$ cat src/rtl/hazard_ctrl_unit_pkg.sv
// Shared constants, scoreboard state encoding and a field extractor for the
// hazard/forwarding controller.
package hazard_ctrl_unit_pkg;

    localparam int unsigned SEL_RF  = 0;
    localparam int unsigned VEC_MAX = 256;

    typedef enum logic [1:0] {
        IDLE    = 2'd0,
        COUNT   = 2'd1,
        WAIT_WB = 2'd2
    } sb_state_e;

    // Returns field s (w bits wide) of a packed vector of equal-width fields.
    function automatic logic [31:0] get_src(input logic [VEC_MAX-1:0] vec,
                                            input int unsigned         s,
                                            input int unsigned         w);
        logic [VEC_MAX-1:0] shifted;
        shifted = vec >> (s * w);
        return shifted[31:0] & ((32'd1 << w) - 32'd1);
    endfunction

endpackage

$ cat src/rtl/hazard_ctrl_unit_if.sv
// Datapath <-> hazard controller signal bundle; the datapath is the master,
// the controller the slave.
interface hazard_ctrl_unit_if #(
    parameter int RA_W    = 5,
    parameter int NUM_SRC = 2,
    parameter int NUM_FWD = 2,
    parameter int SEL_W   = $clog2(NUM_FWD + 1)
) ();
    logic [NUM_SRC*RA_W-1:0]  rs_d;
    logic                     mc_op_d;
    logic [NUM_SRC*RA_W-1:0]  rs_e;
    logic [RA_W-1:0]          rd_e;
    logic                     regwrite_e;
    logic                     load_e;
    logic                     mc_issue_e;
    logic                     pc_src_e;
    logic [NUM_FWD*RA_W-1:0]  rd_stg;
    logic [NUM_FWD-1:0]       regwrite_stg;
    logic [NUM_SRC*SEL_W-1:0] fwd_sel;
    logic                     stall_f;
    logic                     stall_d;
    logic                     flush_d;
    logic                     flush_e;
    logic                     mc_busy;
    logic                     mc_wb;
    logic [RA_W-1:0]          mc_rd;

    modport master (
        output rs_d, mc_op_d, rs_e, rd_e, regwrite_e, load_e, mc_issue_e,
               pc_src_e, rd_stg, regwrite_stg,
        input  fwd_sel, stall_f, stall_d, flush_d, flush_e, mc_busy, mc_wb, mc_rd
    );

    modport slave (
        input  rs_d, mc_op_d, rs_e, rd_e, regwrite_e, load_e, mc_issue_e,
               pc_src_e, rd_stg, regwrite_stg,
        output fwd_sel, stall_f, stall_d, flush_d, flush_e, mc_busy, mc_wb, mc_rd
    );
endinterface

$ cat src/rtl/hazard_ctrl_unit_chk.sv
// Protocol checker: a multicycle op must not issue while one is outstanding.
module hazard_ctrl_unit_chk (
    input logic clk,
    input logic reset_n,
    input logic mc_issue_e,
    input logic sb_valid
);

    a_issue_while_busy: assert property (@(posedge clk) disable iff (!reset_n)
        !(mc_issue_e && sb_valid))
        else $error("protocol violation: mc_issue_e while scoreboard busy");

endmodule

$ cat src/rtl/hazard_ctrl_unit_fwd_select.sv
// Bypass selector for one E-stage source: picks the youngest writing stage
// whose destination matches; x0 never forwards.
module fwd_select
    import hazard_ctrl_unit_pkg::*;
#(
    parameter int RA_W    = 5,
    parameter int NUM_FWD = 2,
    parameter int SEL_W   = $clog2(NUM_FWD + 1)
) (
    input  logic [RA_W-1:0]         rs_i,
    input  logic [NUM_FWD*RA_W-1:0] rd_stg_i,
    input  logic [NUM_FWD-1:0]      regwrite_stg_i,
    output logic [SEL_W-1:0]        sel_o
);

    logic [NUM_FWD-1:0] hit_s;

    // Per-stage comparators
    always_comb begin
        hit_s = {NUM_FWD{1'b0}};
        for (int k = 0; k < NUM_FWD; k++) begin
            hit_s[k] = regwrite_stg_i[k]
                     && (rd_stg_i[k*RA_W +: RA_W] == rs_i)
                     && (rs_i != {RA_W{1'b0}});
        end
    end

    // Priority encoder, scanning oldest to youngest so the youngest hit wins
    always_comb begin
        sel_o = SEL_W'(SEL_RF);
        for (int k = NUM_FWD; k >= 1; k--) begin
            sel_o = hit_s[k-1] ? SEL_W'(k) : sel_o;
        end
    end

endmodule

$ cat src/rtl/hazard_ctrl_unit.sv
// Hazard and forwarding controller: N-stage bypass select, load-use / RAW /
// structural stalls, branch flushes and a one-entry multicycle scoreboard.
module hazard_ctrl_unit
    import hazard_ctrl_unit_pkg::*;
#(
    parameter int RA_W    = 5,
    parameter int NUM_SRC = 2,
    parameter int NUM_FWD = 2,
    parameter int MC_LAT  = 4,
    parameter int SEL_W   = $clog2(NUM_FWD + 1)
) (
    input logic               clk,
    input logic               reset_n,
    hazard_ctrl_unit_if.slave bus
);

    localparam int CNT_W = (MC_LAT > 2) ? $clog2(MC_LAT) : 1;

    sb_state_e                state_q, state_d;
    logic [CNT_W-1:0]         cnt_q, cnt_d;
    logic [RA_W-1:0]          mc_rd_q, mc_rd_d;
    logic                     mc_wb_s;
    logic                     sb_valid_s;
    logic                     lu_match_s, sb_match_s;
    logic                     lu_hz_s, sb_hz_s, st_hz_s, hz_s;
    logic [NUM_SRC*SEL_W-1:0] fwd_sel_s;

    for (genvar g = 0; g < NUM_SRC; g++) begin : g_fwd
        fwd_select #(.RA_W(RA_W), .NUM_FWD(NUM_FWD), .SEL_W(SEL_W)) u_fwd_select (
            .rs_i           (bus.rs_e[g*RA_W +: RA_W]),
            .rd_stg_i       (bus.rd_stg),
            .regwrite_stg_i (bus.regwrite_stg),
            .sel_o          (fwd_sel_s[g*SEL_W +: SEL_W])
        );
    end

    // D-stage source matches against the E-stage load and the pending multicycle result
    always_comb begin
        logic [RA_W-1:0] src;
        src        = {RA_W{1'b0}};
        lu_match_s = 1'b0;
        sb_match_s = 1'b0;
        for (int s = 0; s < NUM_SRC; s++) begin
            src        = RA_W'(get_src(VEC_MAX'(bus.rs_d), unsigned'(s), unsigned'(RA_W)));
            lu_match_s = lu_match_s | (src == bus.rd_e);
            sb_match_s = sb_match_s | (src == mc_rd_q);
        end
    end

    assign sb_valid_s = (state_q != IDLE);
    assign lu_hz_s    = bus.load_e && bus.regwrite_e && (bus.rd_e != {RA_W{1'b0}}) && lu_match_s;
    assign sb_hz_s    = sb_valid_s && (mc_rd_q != {RA_W{1'b0}}) && sb_match_s;
    assign st_hz_s    = bus.mc_op_d && (sb_valid_s || bus.mc_issue_e);
    assign hz_s       = lu_hz_s || sb_hz_s || st_hz_s;

    // A taken branch in E overrides every stall; everything is quiet in reset.
    assign bus.fwd_sel = reset_n ? fwd_sel_s : {(NUM_SRC*SEL_W){1'b0}};
    assign bus.stall_f = reset_n && hz_s && !bus.pc_src_e;
    assign bus.stall_d = reset_n && hz_s && !bus.pc_src_e;
    assign bus.flush_d = reset_n && bus.pc_src_e;
    assign bus.flush_e = reset_n && (hz_s || bus.pc_src_e);
    assign bus.mc_busy = sb_valid_s;
    assign bus.mc_wb   = reset_n && mc_wb_s;
    assign bus.mc_rd   = mc_rd_q;

    // Scoreboard state register
    always_ff @(posedge clk or negedge reset_n) begin
        if (!reset_n) begin
            state_q <= IDLE;
            cnt_q   <= {CNT_W{1'b0}};
            mc_rd_q <= {RA_W{1'b0}};
        end else begin
            state_q <= state_d;
            cnt_q   <= cnt_d;
            mc_rd_q <= mc_rd_d;
        end
    end

    // Scoreboard next state; an issue while busy is simply ignored
    always_comb begin
        state_d = state_q;
        cnt_d   = cnt_q;
        mc_rd_d = mc_rd_q;
        mc_wb_s = 1'b0;
        case (state_q)
            IDLE: begin
                if (bus.mc_issue_e) begin
                    state_d = COUNT;
                    cnt_d   = CNT_W'(MC_LAT - 1);
                    mc_rd_d = bus.rd_e;
                end else begin
                    state_d = IDLE;
                end
            end
            COUNT: begin
                cnt_d = cnt_q - CNT_W'(1);
                if (cnt_d == {CNT_W{1'b0}}) begin
                    state_d = WAIT_WB;
                end else begin
                    state_d = COUNT;
                end
            end
            WAIT_WB: begin
                if (!bus.regwrite_stg[NUM_FWD-1]) begin
                    mc_wb_s = 1'b1;
                    state_d = IDLE;
                end else begin
                    state_d = WAIT_WB;
                end
            end
            default: begin
                state_d = IDLE;
            end
        endcase
    end

    hazard_ctrl_unit_chk u_chk (
        .clk        (clk),
        .reset_n    (reset_n),
        .mc_issue_e (bus.mc_issue_e),
        .sb_valid   (sb_valid_s)
    );

endmodule

$ cat src/flat_wrapper.sv
// flat-port wrapper written by rule: the top's interface ports become plain ports
module hazard_ctrl_unit_flat import hazard_ctrl_unit_pkg::*;
#(
    parameter int RA_W    = 5,
    parameter int NUM_SRC = 2,
    parameter int NUM_FWD = 2,
    parameter int MC_LAT  = 4,
    parameter int SEL_W   = $clog2(NUM_FWD + 1)
)
  (clk, reset_n, bus_rs_d, bus_mc_op_d, bus_rs_e, bus_rd_e, bus_regwrite_e, bus_load_e, bus_mc_issue_e, bus_pc_src_e, bus_rd_stg, bus_regwrite_stg, bus_fwd_sel, bus_stall_f, bus_stall_d, bus_flush_d, bus_flush_e, bus_mc_busy, bus_mc_wb, bus_mc_rd);
  hazard_ctrl_unit_if #(.RA_W(RA_W), .NUM_SRC(NUM_SRC), .NUM_FWD(NUM_FWD), .SEL_W(SEL_W)) bus_i ();
  input logic clk;
  input logic reset_n;
  input wire logic [$bits(bus_i.rs_d)-1:0] bus_rs_d;
  input wire logic [$bits(bus_i.mc_op_d)-1:0] bus_mc_op_d;
  input wire logic [$bits(bus_i.rs_e)-1:0] bus_rs_e;
  input wire logic [$bits(bus_i.rd_e)-1:0] bus_rd_e;
  input wire logic [$bits(bus_i.regwrite_e)-1:0] bus_regwrite_e;
  input wire logic [$bits(bus_i.load_e)-1:0] bus_load_e;
  input wire logic [$bits(bus_i.mc_issue_e)-1:0] bus_mc_issue_e;
  input wire logic [$bits(bus_i.pc_src_e)-1:0] bus_pc_src_e;
  input wire logic [$bits(bus_i.rd_stg)-1:0] bus_rd_stg;
  input wire logic [$bits(bus_i.regwrite_stg)-1:0] bus_regwrite_stg;
  output wire logic [$bits(bus_i.fwd_sel)-1:0] bus_fwd_sel;
  output wire logic [$bits(bus_i.stall_f)-1:0] bus_stall_f;
  output wire logic [$bits(bus_i.stall_d)-1:0] bus_stall_d;
  output wire logic [$bits(bus_i.flush_d)-1:0] bus_flush_d;
  output wire logic [$bits(bus_i.flush_e)-1:0] bus_flush_e;
  output wire logic [$bits(bus_i.mc_busy)-1:0] bus_mc_busy;
  output wire logic [$bits(bus_i.mc_wb)-1:0] bus_mc_wb;
  output wire logic [$bits(bus_i.mc_rd)-1:0] bus_mc_rd;
  assign bus_i.rs_d = bus_rs_d;
  assign bus_i.mc_op_d = bus_mc_op_d;
  assign bus_i.rs_e = bus_rs_e;
  assign bus_i.rd_e = bus_rd_e;
  assign bus_i.regwrite_e = bus_regwrite_e;
  assign bus_i.load_e = bus_load_e;
  assign bus_i.mc_issue_e = bus_mc_issue_e;
  assign bus_i.pc_src_e = bus_pc_src_e;
  assign bus_i.rd_stg = bus_rd_stg;
  assign bus_i.regwrite_stg = bus_regwrite_stg;
  assign bus_fwd_sel = bus_i.fwd_sel;
  assign bus_stall_f = bus_i.stall_f;
  assign bus_stall_d = bus_i.stall_d;
  assign bus_flush_d = bus_i.flush_d;
  assign bus_flush_e = bus_i.flush_e;
  assign bus_mc_busy = bus_i.mc_busy;
  assign bus_mc_wb = bus_i.mc_wb;
  assign bus_mc_rd = bus_i.mc_rd;
  hazard_ctrl_unit #(.RA_W(RA_W), .NUM_SRC(NUM_SRC), .NUM_FWD(NUM_FWD), .MC_LAT(MC_LAT), .SEL_W(SEL_W)) u_core (.clk(clk), .reset_n(reset_n), .bus(bus_i));
endmodule
$ cat config.mk
export PLATFORM = ihp-sg13g2
export DESIGN_NAME = hazard_ctrl_unit_flat
export DESIGN_NICKNAME = d
export VERILOG_FILES = /design/src/rtl/hazard_ctrl_unit_pkg.sv /design/src/rtl/hazard_ctrl_unit_if.sv /design/src/rtl/hazard_ctrl_unit_chk.sv /design/src/rtl/hazard_ctrl_unit_fwd_select.sv /design/src/rtl/hazard_ctrl_unit.sv /design/src/flat_wrapper.sv
export SDC_FILE = /design/constraint.sdc
export NUM_CORES = 1
export LEC_CHECK = 0
export ABC_CLOCK_PERIOD_IN_PS = 850
export BUFFER_PORTS_ARGS = -buffer_cell sg13g2_buf_4
export CAP_MARGIN = 20
export CORE_MARGIN = 24
export CORE_UTILIZATION = 43
export CTS_CLUSTER_SIZE = 6
export DETAILED_ROUTE_END_ITERATION = 8
export GPL_TIMING_DRIVEN = 1
export PLACE_DENSITY = 0.86
export SETUP_SLACK_MARGIN = 0.02
export SYNTH_ARGS = -nofsm -noshare
export SYNTH_HDL_FRONTEND = slang
export SYNTH_SLANG_ARGS = --single-unit
$ cat constraint.sdc
create_clock -name clk -period 0.85 [get_ports clk]
set_input_delay 0.17 -clock clk [delete_from_list [all_inputs] [get_ports clk]]
set_output_delay 0.17 -clock clk [all_outputs]
set_load 0.005 [all_outputs]
# == Word-level counts from Yosys, hierarchy flattened ==
# Index checks and enable logic that the tools add are counted.
# totals
romBits,0
latchBits,0
word_cells,64
ramBits,0
memories,0
regBits,9
out_inout_bits,15
# classes
div_mod_pow,0
shift,0
n_addsub,1
eq_ne,11
n_lt_le_gt_ge,0
n_reduce_logical,34
muxes,13
multipliers,0
n_bitwise,2
# ops
cell,n
equality test 5 bit,8
nonzero test 5 bit,4
logical AND 1 bit,19
two-way mux 2 bit,7
case mux 2 bit (3 select lines),1
zero test 2 bit,2
logical OR 1 bit,4
two-way mux 4 bit,1
case mux 2 bit (2 select lines),1
AND reduction 2 bit,2
nonzero test 2 bit,2
two-way mux 1 bit,3
equality test 2 x 1 -> 1 bit (second input constant),1
equality test 2 bit (second input constant),1
!= test 2 bit (second input constant),1
OR 1 bit,2
subtractor 2 x 1 -> 2 bit (second input constant),1
zero test 1 bit,1

# == Logic depth before layout (Yosys ltp) ==
# Gate-level depths: netlist (run 1).
# depth
ltp_word,7
depth_mapped,6

# == By module ==
# From an unflattened synthesis (run 1), not the netlist that was laid out.
# unflattened
cells_unflattened,115
area_unflattened_um2,1734.5
# by_module_without_submodules
mod,cells_per_inst,n_inst,seq_area_each_um2,area_per_inst_um2
hazard_ctrl_unit,81,1,440.9,1230.1
fwd_select,17,2,0.0,252.2

# == Worst setup path after synthesis (run 1) ==
# Ideal clock, no wire load.
# synth_timing
path_type,register to output
start,"reg u_core.mc_rd_q[0], in the netlist u_core.bus.mc_rd[0]"
end,out bus_stall_f
setup_slack_ns,-0.076
arrival_time_ns,0.756
path_buffers,1
stages_incl_launch_ff,7
cell_sequence,dfrbpq_1 -> xor2_1 -> nor3_1 -> a22oi_1 -> o21ai_1 -> or2_1 -> buf_1
# synth_between
elab_chain_cells,7
elab_cells_between_ends,10
# synth_lines
element,line_no,text
start: declaration,hazard_ctrl_unit.sv:21,"logic [RA_W-1:0] mc_rd_q, mc_rd_d;"
start signal: assignment,hazard_ctrl_unit.sv:71,mc_rd_q <= {RA_W{1'b0}};
start signal: assignment,hazard_ctrl_unit.sv:75,mc_rd_q <= mc_rd_d;
equality test 5 bit or nonzero test 5 bit (tied branches),"hazard_ctrl_unit.sv:46, hazard_ctrl_unit.sv:52",
OR 1 bit or logical AND 1 bit (tied branches),"hazard_ctrl_unit.sv:46, hazard_ctrl_unit.sv:52",
logical AND 1 bit *,hazard_ctrl_unit.sv:52,assign sb_hz_s = sb_valid_s && (mc_rd_q != {RA_W{1'b0}}) && sb_match_s;
logical OR 1 bit * (2 in series),hazard_ctrl_unit.sv:54,assign hz_s = lu_hz_s || sb_hz_s || st_hz_s;
logical AND 1 bit * (2 in series),--,
end: declaration,flat_wrapper.sv:25,output wire logic [$bits(bus_i.stall_f)-1:0] bus_stall_f;
# Mark *: on every way between the ends. The rest lies on a longest branch, timed or not.

# == Worst setup path after layout (run 1) ==
# layout_timing
start,"reg u_core.mc_rd_q[4], in the netlist u_core.bus.mc_rd[4]"
end,out bus_stall_f
# layout_between
elab_chain_cells,7
elab_cells_between_ends,10
# layout_lines
element,line_no,text
equality test 5 bit or nonzero test 5 bit (tied branches),"hazard_ctrl_unit.sv:46, hazard_ctrl_unit.sv:52",
OR 1 bit or logical AND 1 bit (tied branches),"hazard_ctrl_unit.sv:46, hazard_ctrl_unit.sv:52",
logical AND 1 bit *,hazard_ctrl_unit.sv:52,
logical OR 1 bit * (2 in series),hazard_ctrl_unit.sv:54,
logical AND 1 bit * (2 in series),hazard_ctrl_unit.sv:58,assign bus.stall_f = reset_n && hz_s && !bus.pc_src_e;
# Marked as above.

==> results of run 1 <==
[cell families (layout without fill, tap and decap cells)]
group                     after synthesis  count (layout)  share of synthesized area
muxes                                   6               6                     0.0615
AOI/OAI and AO/OA                      10              10                     0.0542
and+or+nand+nor                        47              47                      0.282
DFF                                     9               9                      0.249
xor gates and xnor gates               40              40                      0.328
buffers and inverters                   8             111                     0.0256
[what timing repair did]
action                                  4_1_cts  5_1_grt
pin swaps                                    19       10
endpoints found under the setup margin        9       17
gates resized for setup                      29       14
setup buffers                                 7        4
[power groups by stage]
stage | registers [mW] | logic [mW] | clock network [mW]
6_report | 1.05 | 1.44 | 0.173
2_1_floorplan | 1.02 | 0.520 | 0
4_1_cts | 1.04 | 1.37 | 0.168
3_3_place_gp | 1.02 | 1.12 | 0
5_1_grt | 1.07 | 1.56 | 0.189
3_5_place_dp | 1.04 | 1.19 | 0
[cells in the mapped netlist (all sizes together)]
cell    instances  share of area
a21oi           3          0.015
a22oi           3          0.018
and2            3          0.015
buf             1         0.0041
dfrbpq          9           0.25
inv             7          0.022
mux2            6          0.061
nand2           3          0.014
nand2b          3          0.015
nand3           5          0.026
nand4           5          0.031
nor2            9          0.037
nor2b           3          0.019
nor3            5          0.034
nor4            9          0.080
o21ai           4          0.020
or2             2          0.010
xnor2          16           0.13
xor2           24           0.20
[layout make-up]
cell class | instances | area share
clock buffers | 3 | 0.00820
multi-input cells | 103 | 0.407
flip-flops and latches | 9 | 0.137
inverters | 7 | 0.0131
repair buffers | 100 | 0.433
clock inverters | 1 | 0.00164
[critical path, cell delays in order, from the launching register on]
cell and delay, ns:
dfrbpq_2 0.22, buf_2 0.09, inv_1 0.03, a21oi_1 0.12, nand2_1 0.08, o21ai_1 0.09, or2_1 0.10, buf_4 0.09
[metal layers]
layer,up-vias,wire [um]
Metal3,66,3100
Metal1,632,-
Metal4,0,366
Metal2,594,3420
Metal5,-,0
[worst min path at each step]
stage | start | end | slack [ns] | cells after the start
final | bus_rd_e[4] | u_core.bus.mc_rd[4] | 0.22 | 2
after global routing | bus_rd_e[4] | u_core.bus.mc_rd[4] | 0.21 | 2
after CTS | bus_rd_e[4] | u_core.bus.mc_rd[4] | 0.22 | 2
after detailed placement | u_core.cnt_q[0] | u_core.cnt_q[0] | 0.33 | 2
after global placement | u_core.cnt_q[0] | u_core.cnt_q[0] | 0.31 | 2
after floorplan | reset_n | u_core.cnt_q[0] | 0.27 | 0
[registers in the layout (all words and copies together) (netlist names)]
signal,cells
u_core.state_q,2
u_core.cnt_q,2
u_core.bus.mc_rd,5
[through the flow]
stage	setup TNS (ns)	cell area, um2	hold WS (ns)
6_report	-2.01	3320	0.217
3_5_place_dp	-1.36	2880	0.328
3_3_place_gp	-1.07	2880	0.309
5_1_grt	-2.80	3320	0.212
4_1_cts	-1.70	3220	0.222
2_1_floorplan	-0.0551	1780	0.267
[cells in the final DEF, fill, tap and decap left out]
cell type / n
dfrbpq_2: 7
nor4_2: 8
nand3_1: 5
nor2_1: 7
nor3_2: 4
xor2_1: 24
and2_1: 2
nand2_2: 1
nor4_1: 1
nor2b_2: 2
xnor2_1: 16
inv_1: 7
or2_1: 2
a21oi_1: 3
o21ai_1: 4
and2_2: 1
a22oi_1: 3
buf_4: 45
nand2b_1: 3
nor2_2: 2
inv_4: 1
nand2_1: 2
buf_16: 6
nor3_1: 1
buf_8: 9
nor2b_1: 1
nand4_1: 5
buf_2: 9
dfrbpq_1: 2
mux2_1: 6
buf_1: 34
==> impl_results.md, run 1 <==
* Status: finished with violations
* Failing checks: setup timing
* Placed cells at 212
* Critical R2R Launch: u_core.state_q[1]
* IO buf count at 58
* Initial Utilization at 0.459
* Max Fanout on Critical Path at 4
* Yosys cell types at 23
* Register area at 454 um2
* PwrDens at 804 nW/um2
* # IOs at 59
* Worst reg2reg setup slack at -0.03 ns
* DR vias at 1292
* Dpl ws at -0.219 ns
* WP data arrival at 1.00 ns
* Reg2reg end: u_core.bus.mc_rd[2]
* Max Buffers Root-to-Sink at 2
* Clock tree sinks at 9
* Unrepaired setup endpoints after global routing: true
* Pins over their fanout limit at 0
* Fmax at 855 MHz
* Crit path launch: u_core.bus.mc_rd[4]
* Switching Share at 0.320
* Root buffer cell: buf_2
* Final hold vios at 0
* H-tree depth at 1
* Vias per std cell at 5.79
* Largest net degree at the start of global routing at 9
* Post-Syn Nets at 164
* Taps Inserted at 0
* Post-synthesis cell count at 120
* Drt pass-1 iters at 4
* Most used routing layer: Metal2
* Pins Over Slew Limit at 0
* Sw Pwr at 0.853 mW
* Worst slew pin tran at 0.219 ns
* Global Route Metal3 Usage at 0.105
* Final Non-Filler Cells at 223
* Area of the multi-input gates at 1350 um2
* CTS tree: done
* Clock Pin Slew Worst Setup and Hold Paths at 0.06 ns
* Share of layout cells above drive strength 1 at 0.426
* Crit. End Element: primary output
* Final wirelength at 6880 um
* Drt initial violations at 137
* Fill count at 132
* Metal2 Resource Use GR at 0.187
* Clk Latency, worst-skew pair at 0.16 ns
* Fin crit period at 1.17 ns
* Die Ht at 112 um
* Power Internal at 1.82 mW
* Final GP Congestion at 0.591
* Final WS setup at -0.319 ns
* Final setup vio count at 14
* Skew final at 0.00116 ns
* DR WL/cell at 30.8 um
* Core box area at 3860 um2
* Vias in the first global route at 1337
* Die area at 12600 um2
* Register area share after synthesis at 0.249
* Fin crit share at 1.38
* Residual DRC at 0
* Std-Cell Rows at 16
* Synth Cell Area at 1770 um2
* R2R cell count at 5
* Initial antenna violation count at 0
* Max Cap Violations at 0
* Final core utilization at 0.860
* Slew margin rel. at 0.913
* Comb pwr share at 0.541
* Leakage Power at 74.8 nW
* Die W at 112 um
* Final #Nets at 268
* Area Growth Syn to Fin at 87.5%
* Worst vdd ir at 5960 uV
* N_diodes at 0
* Grt total ovfl at 0
* Yosys warns at 1
* Post-DRT Antenna Nets at 0
* Register bit count reported by yosys at 9
* Overall routing resource usage at 0.0712
* Worst hold path class: primary input to flip-flop
* CTS Hold Buffers Added at 0
* Metal4 Use GR at 0.00305
* Worst EP required at 0.68 ns
* Dpl hpwl at 5300 um
* First-pass GRT wire length at 9680 um
* Num CTS Buffers at 3
* Total power at 2.67 mW
* Critical Path End: bus_stall_f
* Clock share of power at 0.065
* Reg power frac at 0.394
* Critical path class: flip-flop to primary output
* Nature of the critical path startpoint: flip-flop
* Post-synthesis area per instance at 14.8 um2
(Power assumes the default switching activity.)
==> run 2: changes to the inputs <==
--- a/config.mk
+++ b/config.mk
@@ -7,13 +7,13 @@
 export LEC_CHECK = 0
 export ABC_CLOCK_PERIOD_IN_PS = 850
 export BUFFER_PORTS_ARGS = -buffer_cell sg13g2_buf_4
-export CAP_MARGIN = 20
 export CORE_MARGIN = 24
-export CORE_UTILIZATION = 43
+export CORE_UTILIZATION = 40
+export CTS_CLUSTER_DIAMETER = 80
 export CTS_CLUSTER_SIZE = 6
 export DETAILED_ROUTE_END_ITERATION = 8
 export GPL_TIMING_DRIVEN = 1
-export PLACE_DENSITY = 0.86
+export PLACE_DENSITY = 0.81
 export SETUP_SLACK_MARGIN = 0.02
 export SYNTH_ARGS = -nofsm -noshare
 export SYNTH_HDL_FRONTEND = slang
==> impl_results.md, run 2 (synthesis results as in run 1) <==
* Status: finished with violations
* Failing checks: setup timing
* Fmax at 857 MHz
* Global Route Metal3 Usage at 0.106
* Leakage Power at 79.7 nW
* Fin crit period at 1.17 ns
* Reg2reg end: u_core.cnt_q[1]
* Worst vdd ir at 10800 uV
* Commonest cells after routing, fill and taps aside: buf_4, buf_1, xor2_1
* Drt pass-1 iters at 5
* Residual DRC at 0
* N_diodes at 0
* Std-Cell Rows at 16
* First-pass GRT wire length at 9270 um
* Crit-path cells: xor2_1 -> nor3_2 -> a22oi_1 -> o21ai_1 -> or2_1 -> buf_4
* H-tree depth at 1
* Die W at 115 um
* Worst EP required at 0.68 ns
* Metal4 Use GR at 0.00332
* Root buffer cell: buf_2
* Fill count at 143
* Overall routing resource usage at 0.0673
* Metal4 WL post-DR at 249 um
* Num CTS Buffers at 3
* Max reg flops at 5
* Total power at 2.73 mW
* Clock tree sinks at 9
* Metal2 Resource Use GR at 0.168
* Critical path class: flip-flop to primary output
* Register area at 454 um2
* Post-DRT Antenna Nets at 0
* Min-delay src: bus_rd_e[0]
* Max Cap Violations at 0
* Initial Utilization at 0.442
* Grt total ovfl at 0
* Skew final at 0.00183 ns
* Critical R2R Launch: u_core.state_q[1]
* WP buf/inv at 1
* Largest net degree at the start of global routing at 8
* Pins over their fanout limit at 0
* Final GP Congestion at 0.590
* Worst path max stage delay at 0.21 ns
* Max Buffers Root-to-Sink at 2
* DR WL/cell at 28.8 um
* Initial antenna violation count at 0
* CTS tree: done
* Vias in the first global route at 1278
* Area of the multi-input gates at 1350 um2
* Worst hold path class: primary input to flip-flop
* R2R cell count at 7
* Pins Over Slew Limit at 0
* Hold EP: u_core.bus.mc_rd[0]
* Slew margin rel. at 0.933
* Final #Nets at 268
* DP Area at 2880 um2
* Taps Inserted at 0
* Clk Latency, worst-skew pair at 0.16 ns
* Fin crit share at 1.37
* Die area at 13100 um2
* Commonest non-fill, non-tap cell in the layout: buf_4
* PwrDens at 804 nW/um2
* Drt initial violations at 49
* Family with the most delay on the worst path: simple AND/OR/NAND/NOR gates
* Core box area at 4010 um2
* Worst reg2reg setup slack at 0.05 ns
* # IOs at 59
* Area Growth Syn to Fin at 91.5%
* Max Fanout on Critical Path at 4
* Dpl hpwl at 5040 um
* Clock Pin Slew Worst Setup and Hold Paths at 0.06 ns
* IO buf count at 58
* Final hold vios at 0
* Share of layout cells above drive strength 1 at 0.444
* Final wirelength at 6420 um
* Unrepaired setup endpoints after global routing: true
* Nature of the critical path startpoint: flip-flop
* Metal2 wire length at 3250 um
* WL Metal3 at 2910 um
* Worst slew pin tran at 0.167 ns
* Die Ht at 115 um
* Crit. End Element: primary output
* Final setup vio count at 8
* Slowest-stage cell, CP: dfrbpq_2
* Design area at 3390 um2
* Hold Path Cell Cnt at 2
* Vias per std cell at 5.43
* Most used routing layer: Metal2
* Final WS setup at -0.317 ns
* DR vias at 1212
* WP data arrival at 1.00 ns
-- run 2: changes by cell type in the layout (fill, tap and decap cells not counted) --
cell	change
buf_8	+5
buf_1	-2
buf_4	-1
buf_2	-2
inv_4	-1
inv_1	-2
inv_2	+3
-- run 2: repair_timing --
| action | in CTS | in global routing |
|---|---|---|
| resized for setup | 37 | 11 |
| endpoints found under the setup margin | 9 | 11 |
| pin swaps | 12 | 6 |
| setup buffers | 3 | 5 |
| hold buffers | 0 | 0 |
-- run 2: how the worst max path moves through the flow --
stage / from / end / depth (start not counted)
after floorplan: u_core.bus.mc_rd[2] / bus_stall_f / 6
after global placement: bus_rs_d[2] / bus_stall_d / 7
after detailed placement: bus_rs_e[3] / bus_fwd_sel[1] / 6
after CTS: u_core.bus.mc_rd[2] / bus_stall_f / 6
after global routing: u_core.bus.mc_rd[2] / bus_stall_f / 6
final: u_core.bus.mc_rd[2] / bus_stall_f / 6
-- run 2: power by group --
part           switching (mW)  internal (mW)  total (mW)
Sequential              0.159          0.888        1.05
Clock                  0.0999         0.0738       0.174
Combinational           0.567          0.938        1.50
Total                   0.826           1.90        2.73
-- run 2: metal layers --
metal,vias up,share of wire
Metal5,-,0.00078
Metal4,2,0.039
Metal3,49,0.45
Metal2,531,0.51
Metal1,630,-
-- run 2: final cells by class --
class                           count  share of cell area
Timing Repair Buffer              100               0.445
Inverter                            7              0.0128
Multi-Input combinational cell    103               0.399
Sequential cell                     9               0.134
Clock inverter                      1             0.00161
Clock buffer                        3             0.00803
-- run 2: per-stage QoR --
| stage | utilization | hold WS, ns | setup slack [ns] | setup TNS (ns) | std cells |
|---|---|---|---|---|---|
| after detailed placement | 0.720 | 0.319 | -0.206 | -1.32 | 212 |
| after global routing | 0.846 | 0.212 | -0.405 | -2.37 | 223 |
| after global placement | 0.720 | 0.308 | -0.184 | -1.12 | 212 |
| final | 0.846 | 0.220 | -0.317 | -1.78 | 223 |
| after CTS | 0.822 | 0.214 | -0.317 | -1.64 | 219 |
| after floorplan | - | 0.267 | -0.0551 | -0.0551 | 120 |
